[src/rtl/fifo_pkg.sv]
// fifo_pkg: shared helpers and default threshold margins for the parametrised FIFO
package fifo_pkg;
  localparam int AF_MARGIN = 2;
  localparam int AE_MARGIN = 2;
  function automatic int clog2(input int v);
    int r;
    r = 0;
    while ((1 << r) < v) r++;
    return r;
  endfunction
endpackage

[src/rtl/fifo_mem_2p.sv]
// fifo_mem_2p: DEPTH x DATA_W register array, synchronous write, asynchronous read
module fifo_mem_2p
  import fifo_pkg::*;
#(
  parameter int DATA_W = 8,
  parameter int DEPTH  = 16,
  parameter int AW     = clog2(DEPTH)
) (
  input  logic              clk,
  input  logic              i_we,
  input  logic [AW-1:0]     i_waddr,
  input  logic [DATA_W-1:0] i_wdata,
  input  logic [AW-1:0]     i_raddr,
  output logic [DATA_W-1:0] o_rdata
);
  logic [DATA_W-1:0] r_mem [DEPTH];
  // storage is written on accepted writes only and is never reset
  always_ff @(posedge clk)
    if (i_we) r_mem[i_waddr] <= i_wdata;
  assign o_rdata = r_mem[i_raddr];
endmodule

[src/rtl/fifo_sync_param.sv]
// fifo_sync_param: single-clock FIFO with level flags, fill count, error pulses and optional FWFT
module fifo_sync_param
  import fifo_pkg::*;
#(
  parameter int DATA_W   = 8,
  parameter int DEPTH    = 16,
  parameter int AW       = clog2(DEPTH),
  parameter int AF_LEVEL = DEPTH - AF_MARGIN,
  parameter int AE_LEVEL = AE_MARGIN,
  parameter int FWFT     = 0
) (
  input  logic              clk,
  input  logic              reset_n,
  input  logic              wr_en,
  input  logic [DATA_W-1:0] din,
  input  logic              rd_en,
  output logic [DATA_W-1:0] dout,
  output logic              full,
  output logic              empty,
  output logic              almost_full,
  output logic              almost_empty,
  output logic [AW:0]       count,
  output logic              overflow,
  output logic              underflow
);
  localparam logic [AW:0] L_DEPTH = (AW+1)'(DEPTH);
  localparam logic [AW:0] L_AF    = (AW+1)'(AF_LEVEL);
  localparam logic [AW:0] L_AE    = (AW+1)'(AE_LEVEL);

  if (DEPTH < 2 || (DEPTH & (DEPTH - 1)) != 0) begin : g_chk_depth
    $error("fifo_sync_param: DEPTH must be a power of two >= 2");
  end
  if (AW != clog2(DEPTH)) begin : g_chk_aw
    $error("fifo_sync_param: AW is derived from DEPTH and must not be overridden");
  end
  if (!(AE_LEVEL < AF_LEVEL && AF_LEVEL <= DEPTH)) begin : g_chk_lvl
    $error("fifo_sync_param: need AE_LEVEL < AF_LEVEL <= DEPTH");
  end

  logic [AW:0]       r_wr_ptr, r_rd_ptr, r_count;
  logic [DATA_W-1:0] r_dout, w_rdata;
  logic              r_ovf, r_udf, w_wr_acc, w_rd_acc, w_unused_msb;

  assign full         = r_count == L_DEPTH;
  assign empty        = r_count == '0;
  assign almost_full  = r_count >= L_AF;
  assign almost_empty = r_count <= L_AE;
  assign count        = r_count;
  assign overflow     = r_ovf;
  assign underflow    = r_udf;
  assign w_rd_acc     = rd_en & ~empty;
  assign w_wr_acc     = wr_en & (~full | w_rd_acc);
  assign dout         = (FWFT != 0) ? (empty ? '0 : w_rdata) : r_dout;
  assign w_unused_msb = r_wr_ptr[AW] ^ r_rd_ptr[AW];

  fifo_mem_2p #(.DATA_W(DATA_W), .DEPTH(DEPTH), .AW(AW)) u_mem (
    .clk     (clk),
    .i_we    (w_wr_acc),
    .i_waddr (r_wr_ptr[AW-1:0]),
    .i_wdata (din),
    .i_raddr (r_rd_ptr[AW-1:0]),
    .o_rdata (w_rdata)
  );

  // advance pointers and count on accepted transfers, flag rejected requests, register read data
  always_ff @(posedge clk or negedge reset_n)
    if (!reset_n) begin
      r_wr_ptr <= '0;
      r_rd_ptr <= '0;
      r_count  <= '0;
      r_ovf    <= 1'b0;
      r_udf    <= 1'b0;
      r_dout   <= '0;
    end else begin
      r_wr_ptr <= r_wr_ptr + (AW+1)'(w_wr_acc);
      r_rd_ptr <= r_rd_ptr + (AW+1)'(w_rd_acc);
      r_count  <= r_count + (AW+1)'(w_wr_acc) - (AW+1)'(w_rd_acc);
      r_ovf    <= wr_en & ~w_wr_acc;
      r_udf    <= rd_en & ~w_rd_acc;
      if (w_rd_acc) r_dout <= w_rdata;
    end
endmodule

[config.mk]
export PLATFORM = asap7
export DESIGN_NAME = fifo_sync_param
export DESIGN_NICKNAME = d
export VERILOG_FILES = /design/src/rtl/fifo_pkg.sv /design/src/rtl/fifo_mem_2p.sv /design/src/rtl/fifo_sync_param.sv
export SDC_FILE = /design/constraint.sdc
export NUM_CORES = 1
export LEC_CHECK = 0
export ABC_AREA = 1
export BUFFER_PORTS_ARGS = -buffer_cell BUFx2_ASAP7_75t_R
export CAP_MARGIN = 10
export CORE_MARGIN = 2.5
export CORE_UTILIZATION = 56
export CORNER = TC
export CTS_CLUSTER_DIAMETER = 50
export CTS_CLUSTER_SIZE = 14
export DETAILED_ROUTE_END_ITERATION = 12
export GPL_TIMING_DRIVEN = 0
export PLACE_DENSITY = 0.75
export SKIP_LAST_GASP = 1
export SYNTH_ARGS = -nofsm -noshare
export SYNTH_HDL_FRONTEND = slang
export SYNTH_SLANG_ARGS = --single-unit
export TNS_END_PERCENT = 50
[constraint.sdc]
# times in ps, capacitances in fF
create_clock -name clk -period 512 [get_ports clk]
set_input_delay 51.2 -clock clk [delete_from_list [all_inputs] [get_ports clk]]
set_output_delay 51.2 -clock clk [all_outputs]
set_load 2 [all_outputs]
==> results of run 1 <==
-- power groups by stage --
stage,registers [uW],logic [uW],clock network (uW)
after floorplan,764,954,0
after global placement,788,1090,0
after detailed placement,790,1090,0
after CTS,778,1100,372
after global routing,788,1150,382
final,781,1100,372
-- kinds of logic (layout without fill, tap and decap cells) --
| kind of cell | Yosys count | count (layout) | synth area share [%] |
|---|---|---|---|
| AOI/OAI and AO/OA | 343 | 343 | 30.3 |
| xor gates and xnor gates | 13 | 13 | 1.79 |
| adders and majority gates | 1 | 1 | 0.176 |
| buffers and inverters | 125 | 187 | 6.90 |
| DFF | 151 | 151 | 39.6 |
| other | 1 | 23 | 0.0376 |
| and+or+nand+nor | 225 | 225 | 21.2 |
-- placed cells by master, fill, tap and decap left out --
cell type and count:
AO21x1 126, DFFASRHQNx1 23, BUFx12f 2, INVx3 2
AO22x1 8, FAx1 1, AND2x4 1, OR3x1 6
OAI21x1 76, AND3x1 2, AOI21x1 52, AND2x6 1
XOR2x2 13, BUFx6f 2, NOR2x1 95, TIEHIx1 23
NAND2x2 15, NOR2x2 1, BUFx24 3, OA21x2 81
NAND3x2 2, NOR3x2 1, BUFx10 18, NAND3x1 4
INVx2 1, BUFx4 1, DFFHQNx1 128, BUFx2 88
NAND2x1 33, BUFx4f 6, AND4x1 1, INVx1 59
NOR3x1 40, BUFx3 5, AND2x2 23
-- sequential cells by signal, indices dropped and copies added (netlist names) --
signal	flops
u_mem.r_mem	128
dout	8
count	5
r_rd_ptr	4
r_wr_ptr	4
overflow	1
underflow	1
-- stage by stage --
| step | total power [uW] | util (%) | area (um2) | worst slack, ps | std cells |
|---|---|---|---|---|---|
| after detailed placement | 1880 | 60.4 | 122 | 109 | 1007 |
| after floorplan | 1720 | - | 117 | 130 | 881 |
| after global placement | 1870 | 60.4 | 122 | 111 | 1007 |
| final | 2250 | 63.7 | 128 | 109 | 1047 |
| after CTS | 2250 | 63.6 | 128 | 107 | 1044 |
| after global routing | 2320 | 63.7 | 128 | 89.9 | 1047 |
-- final cells by class --
cell class	count	area, um2
Timing Repair Buffer	30	2.19
Clock inverter	2	0.146
Multi-Input combinational cell	582	62.2
Fill cell	1112	73.2
Inverter	60	2.64
Sequential cell	151	46.0
Clock buffer	30	5.89
Buffer	65	5.38
Tap cell	104	3.03
Tie cell	23	1.01
-- worst max path at each step --
stage	from	endpoint	slack, ps	cells past startpoint
finish	count[1]	count[4]	109	11
global route	count[1]	count[4]	90	11
CTS	count[1]	count[4]	107	11
detailed placement	count[1]	count[4]	109	11
global placement	count[1]	count[4]	111	11
floorplan	count[1]	count[4]	130	11
-- layer usage --
layer,vias up,global-route usage [%],part of all wire (%)
M5,0,1.60,1.8
M6,0,0,0
M1,2984,-,-
M7,-,0,0
M4,42,2.35,11
M3,459,15.9,47
M2,4334,20.2,40
-- synthesized netlist by cell type --
library cell,number,share of area [%]
TIEHIx1,1,0.038
INVx1,59,2.2
NOR2x1,95,7.1
AND3x1,2,0.15
AND4x1,1,0.088
NAND3x2,2,0.50
NOR3x2,1,0.25
AOI21x1,52,5.2
AO22x1,8,0.90
AND2x6,1,0.15
DFFASRHQNx1,23,7.5
OAI21x1,76,7.6
AND2x2,23,1.7
OR3x1,6,0.45
BUFx3,5,0.38
XOR2x2,13,1.8
NOR2x2,1,0.13
NAND2x2,15,1.9
FAx1,1,0.18
AO21x1,126,9.5
NOR3x1,40,5.5
INVx2,1,0.050
BUFx4f,1,0.10
BUFx2,55,3.4
NAND2x1,33,2.5
AND2x4,1,0.13
OA21x2,81,7.1
DFFHQNx1,128,32
NAND3x1,4,0.55
BUFx12f,2,0.45
BUFx6f,2,0.25
-- worst register-to-register path, stage by stage, from the launching register on --
cell and delay, ps:
DFFASRHQNx1 90, NAND2x2 34, INVx1 18, NAND2x1 27, NAND2x1 19, BUFx3 32, XOR2x2 41, NOR2x1 14
FAx1 41, AO21x1 30, NAND2x1 10, XOR2x2 33
==> summary.txt, run 1 <==
Status
  – Status: finished, final reports clean

Clock network
  – Latest clock arrival within the worst-skew pair: 85 ps
  – Post-CTS sizing: 0
  – CTS tree: built
  – Hold buffers post-CTS: 5
  – Clock root cell: BUFx4
  – Setup Buffers After CTS: 0
  – Clock buffer depth: 2
  – Number of clock sinks: 151
  – TritonCTS Buffers: 17
  – Worst-path clk slew: 16 ps
  – Maximum level of the CTS H-tree: 4

Timing
  – Final-report hold violation count: 0
  – Total negative slack: 0 ps
  – Clock Skew: 5.46 ps
  – Max Slew Vio Count: 0
  – Fmax: 2480 MHz
  – Worst rel slew slack: 58.3%
  – Tcrit/Tclk final: 78.7%
  – Min Tclk post-route: 403 ps
  – Worst Tran Pin Value: 133 ps
  – Hold WS: 13.9 ps
  – RSZ-0062 raised after global routing: false
  – Setup-failing EPs final: 0

Floorplanning
  – I/O pins: 31
  – Die area: 377 um2
  – Chip Height: 19.4 um
  – # rows: 52
  – Die X: 19.4 um
  – Initial core utilization: 57.6%
  – Core area: 202 um2

Logic synthesis
  – Sequential share of the synthesized area: 39.6%
  – Cell Area, Synth: 116 um2
  – Synthesized flop and latch total: 151
  – Library cells used by synthesis: 31
  – Synth warnings: 1
  – Gate Count Post-Synth: 859
  – Syn avg cell area: 0.135 um2

Route
  – Vias: 7819
  – DR WL/cell: 2.53 um
  – DR iter-0 viols: 169
  – Vias/cell: 7.47
  – Remaining DRCs: 0
  – M4 WL post-DR: 296 um
  – DR WL M3: 1250 um
  – M2 wire length: 1060 um
  – WL final: 2650 um
  – TritonRoute pass-1 iters: 4
  – Antenna-violating nets left: 0

GRT
  – Total Routing Usage GR: 8.26%
  – GRT overflow: 0
  – First-pass GRT wire length: 3900 um
  – Vias in the first global route: 6867
  – Largest net degree at the start of global routing: 23

Setup path
  – Reg2reg setup slack: 109 ps
  – CP delay by family, top: simple AND/OR/NAND/NOR gates
  – WP buf/inv: 2
  – Crit Path Category: register to register
  – CP peak stage delay: 90 ps
  – Critical Path Fanout Max: 10
  – Worst EP arrival: 472 ps
  – Worst EP required: 580 ps
  – CP startpoint kind: register
  – CP max stage cell: DFFASRHQNx1
  – CP endpoint kind: register
  – Worst-path cell chain: NAND2x2 -> INVx1 -> NAND2x1 -> NAND2x1 -> BUFx3 -> XOR2x2 -> NOR2x1 -> FAx1 -> AO21x1 -> NAND2x1 -> XOR2x2
  – R2r endpoint: count[4]
  – Worst reg2reg path depth: 11
  – Crit-path most repeated cell: NAND2x1
  – RR Startpoint: count[1]

Power and ir drop
  – Max VDD drop: 4.93 mV
  – Combinational share of power: 48.9%
  – NetSw: 870 uW
  – Reg power frac: 34.6%
  – Clock share of power: 16.5%
  – Switching part of the total power: 38.6%
  – Internal: 1380 uW
  – Cell Pwr Density: 17500 nW/um2
  – Pleak: 0.0967 uW

Hold path
  – Hold Startpoint: din[2]
  – Worst Hold Path EP: u_mem.r_mem[3][2]
  – Hold path depth: 3
  – Hold crit path type: primary input to register

Finish
  – Layout cell share with drive strength beyond 1: 28.2%
  – Ant. Diodes: 0
  – Area Overhead vs Synth: 10.5%
  – Nets@finish: 943

Placed design
  – Global placer's final weighted congestion: 0.583
  – Dpl hpwl: 1970 um
  – Port bufs: 22

Run
  – Total of max-cap violations: 0
Note: power is estimated with default switching activity, not from simulation.
==> run 2: changes to the inputs <==
==> constraint.sdc (replaced) <==
# times in ps, capacitances in fF
create_clock -name clk -period 400 [get_ports clk]
set_input_delay 40 -clock clk [delete_from_list [all_inputs] [get_ports clk]]
set_output_delay 40 -clock clk [all_outputs]
set_load 2 [all_outputs]
==> run 2 against run 1 <==
  * Critical path depth did not move
  * Sequential share of layout area decreased by 0.22 points
  * Hold slack worse by 10 ps
  * Worst setup slack got worse by 94 ps
  * Clock skew is 0.054 ps higher
  * Core utilization is 0.40 points higher
  * Clock power grew 28%
  * Maximum frequency rose by 4.8%
  * First-iteration DRC count fell by 4.7%
  * Critical endpoint unchanged
==> summary.txt, run 2 (synthesis gave the netlist of run 1 again) <==
Timing
  – Max Slew Vio Count: 0 (unchanged)
  – RSZ-0062 raised after global routing: false
  – Setup ws final: 15.2 ps (-93.6 ps)
  – Setup-failing EPs final: 0 (unchanged)
  – Hold WS: 3.51 ps (-10.4 ps)
  – Worst rel slew slack: 58.0% (-0.37 points)
  – Tcrit/Tclk final: 96.2% (+17 points)
  – Total negative slack: 0 ps (unchanged)
  – Final-report hold violation count: 0 (unchanged)
  – Clock Skew: 5.51 ps (+0.0543 ps)
  – Worst Tran Pin Value: 135 ps (+1.18 ps)
  – Fmax: 2600 MHz (+4.8%)
  – Min Tclk post-route: 385 ps (-18.4 ps)

Setup path
  – Crit Path Category: register to register
  – CP max stage cell: DFFASRHQNx1
  – CP endpoint kind: register
  – Worst-path cell chain: NAND2x2 -> NOR2x1 -> NAND2x1 -> NAND2x1 -> BUFx6f -> XOR2x2 -> NOR2x1 -> FAx1 -> AO21x1 -> NAND2x1 -> XOR2x2
  – Reg2reg setup slack: 15 ps (-94 ps)
  – WP buf/inv: 1 (-1)
  – Worst EP arrival: 453 ps (-18 ps)
  – Critical Path Fanout Max: 10 (unchanged)
  – Worst EP required: 469 ps (-112 ps)
  – Crit-path most repeated cell: NAND2x1
  – CP peak stage delay: 77 ps (-13 ps)
  – CP startpoint kind: register
  – CP delay by family, top: simple AND/OR/NAND/NOR gates

Placed design
  – Post-Place Worst Slack: -3.38 ps (-112 ps)
  – Global placer's final weighted congestion: 0.583 (unchanged)
  – Port bufs: 22 (unchanged)
  – Dpl hpwl: 1970 um (unchanged)

Finish
  – Nets@finish: 952 (+0.95%)
  – Commonest non-fill, non-tap cell in the layout: DFFHQNx1
  – Largest Register: u_mem.r_mem
  – Multi-input logic area: 62.2 um2 (unchanged)
  – Ant. Diodes: 0 (unchanged)
  – Reg area: 46.0 um2 (unchanged)
  – Fillers: 1105 (-0.63%)
  – Most frequent cells in the layout: 128 x DFFHQNx1, 126 x AO21x1, 95 x NOR2x1
  – Area Overhead vs Synth: 11.2%
  – Max reg flops: 128 (unchanged)
  – Layout cell share with drive strength beyond 1: 28.9% (+0.68 points)

GRT
  – Total Routing Usage GR: 8.25% (about the same)
  – Vias in the first global route: 6877 (+0.15%)
  – Largest net degree at the start of global routing: 24 (+4.3%)
  – First-pass GRT wire length: 3900 um (+0.10%)
  – GRT overflow: 0 (unchanged)

Route
  – TritonRoute pass-1 iters: 4 (unchanged)
  – M2 wire length: 1070 um (+0.76%)
  – Antenna-violating nets left: 0 (unchanged)
  – DR iter-0 viols: 161 (-4.7%)
  – Vias/cell: 7.49 (+0.28%)
  – DR WL M3: 1250 um (+0.56%)
  – M4 WL post-DR: 287 um (-3.0%)
  – DR top layer: M5
  – DR WL/cell: 2.51 um (-0.74%)
  – WL final: 2650 um (+0.11%)
  – Remaining DRCs: 0 (unchanged)
  – Vias: 7908 (+1.1%)

Clock network
  – TritonCTS Buffers: 17 (unchanged)
  – Latest clock arrival within the worst-skew pair: 85 ps (about the same)
  – Worst-path clk slew: 16 ps (about the same)
  – Clock root cell: BUFx4
  – Number of clock sinks: 151 (unchanged)
  – Maximum level of the CTS H-tree: 4 (unchanged)
  – Clock buffer depth: 2 (unchanged)
  – CTS tree: built

Floorplanning
  – I/O pins: 31 (unchanged)
  – Initial core utilization: 57.6% (unchanged)
  – Core area: 202 um2 (unchanged)
  – Die area: 377 um2 (unchanged)
  – Chip Height: 19.4 um (unchanged)
  – # rows: 52 (unchanged)
  – Die X: 19.4 um (unchanged)

Power and ir drop
  – Pleak: 0.0978 uW (+1.1%)
  – Max VDD drop: 6.33 mV (+29%)
  – Cell Pwr Density: 22400 nW/um2 (+28%)
  – Pwr Total: 2900 uW (+29%)

Run
  – Total of max-cap violations: 0 (unchanged)

Hold path
  – Hold crit path type: primary input to register

Status
  – Status: finished, final reports clean
## run 2: changes by cell type in the layout (fill, tap and decap cells not counted), sizes merged
cell  delta
BUF      +9
## run 2: worst paths after layout
check                                    end              start  depth (start not counted)
max                                 count[4]           count[2]                         11
min                        u_mem.r_mem[7][6]             din[6]                          3
max reg2reg                         count[4]           count[2]                         11
min reg2reg                u_mem.r_mem[7][2]  u_mem.r_mem[7][2]                          1
max in group asynchronous          underflow            reset_n                          4
min in group asynchronous           count[3]            reset_n                          4
## run 2: metrics by stage
step	utilization, %	instances	area [um2]
after floorplan	-	881	117
after detailed placement	60.4	1007	122
after CTS	63.7	1046	128
final	64.1	1056	129
after global placement	60.4	1007	122
after global routing	64.1	1056	129
## run 2: layout make-up
type,count,area share [%]
tap,104,2.35
clock buffer,30,4.56
inverter,60,2.04
clock inverter,2,0.113
multi-input combinational,582,48.1
sequential,151,35.6
buffer,65,4.21
tie,23,0.778
timing repair buffer,39,2.27
## run 2: per-layer routing
| layer | vias up | track usage, % |
|---|---|---|
| M1 | 3002 | - |
| M2 | 4385 | 20.2 |
| M3 | 472 | 15.9 |
| M4 | 49 | 2.35 |
| M5 | 0 | 1.60 |
| M6 | 0 | 0 |
| M7 | - | 0 |
## run 2: report_power, final
group | internal [uW] | switching, uW
registers | 848 | 148
clock network | 302 | 174
logic | 632 | 795
## run 2: repair_timing
action	4_1_cts	5_1_grt
setup buffers	1	5
endpoints found under the hold margin	25	5
pin swaps	0	4
gates resized for setup	0	1
endpoints found under the setup margin	1	1
hold buffers	6	5
## run 2: worst min-delay path: stages
cell	delay (ps)
BUFx2	31
NOR3x1	18
AOI21x1	9
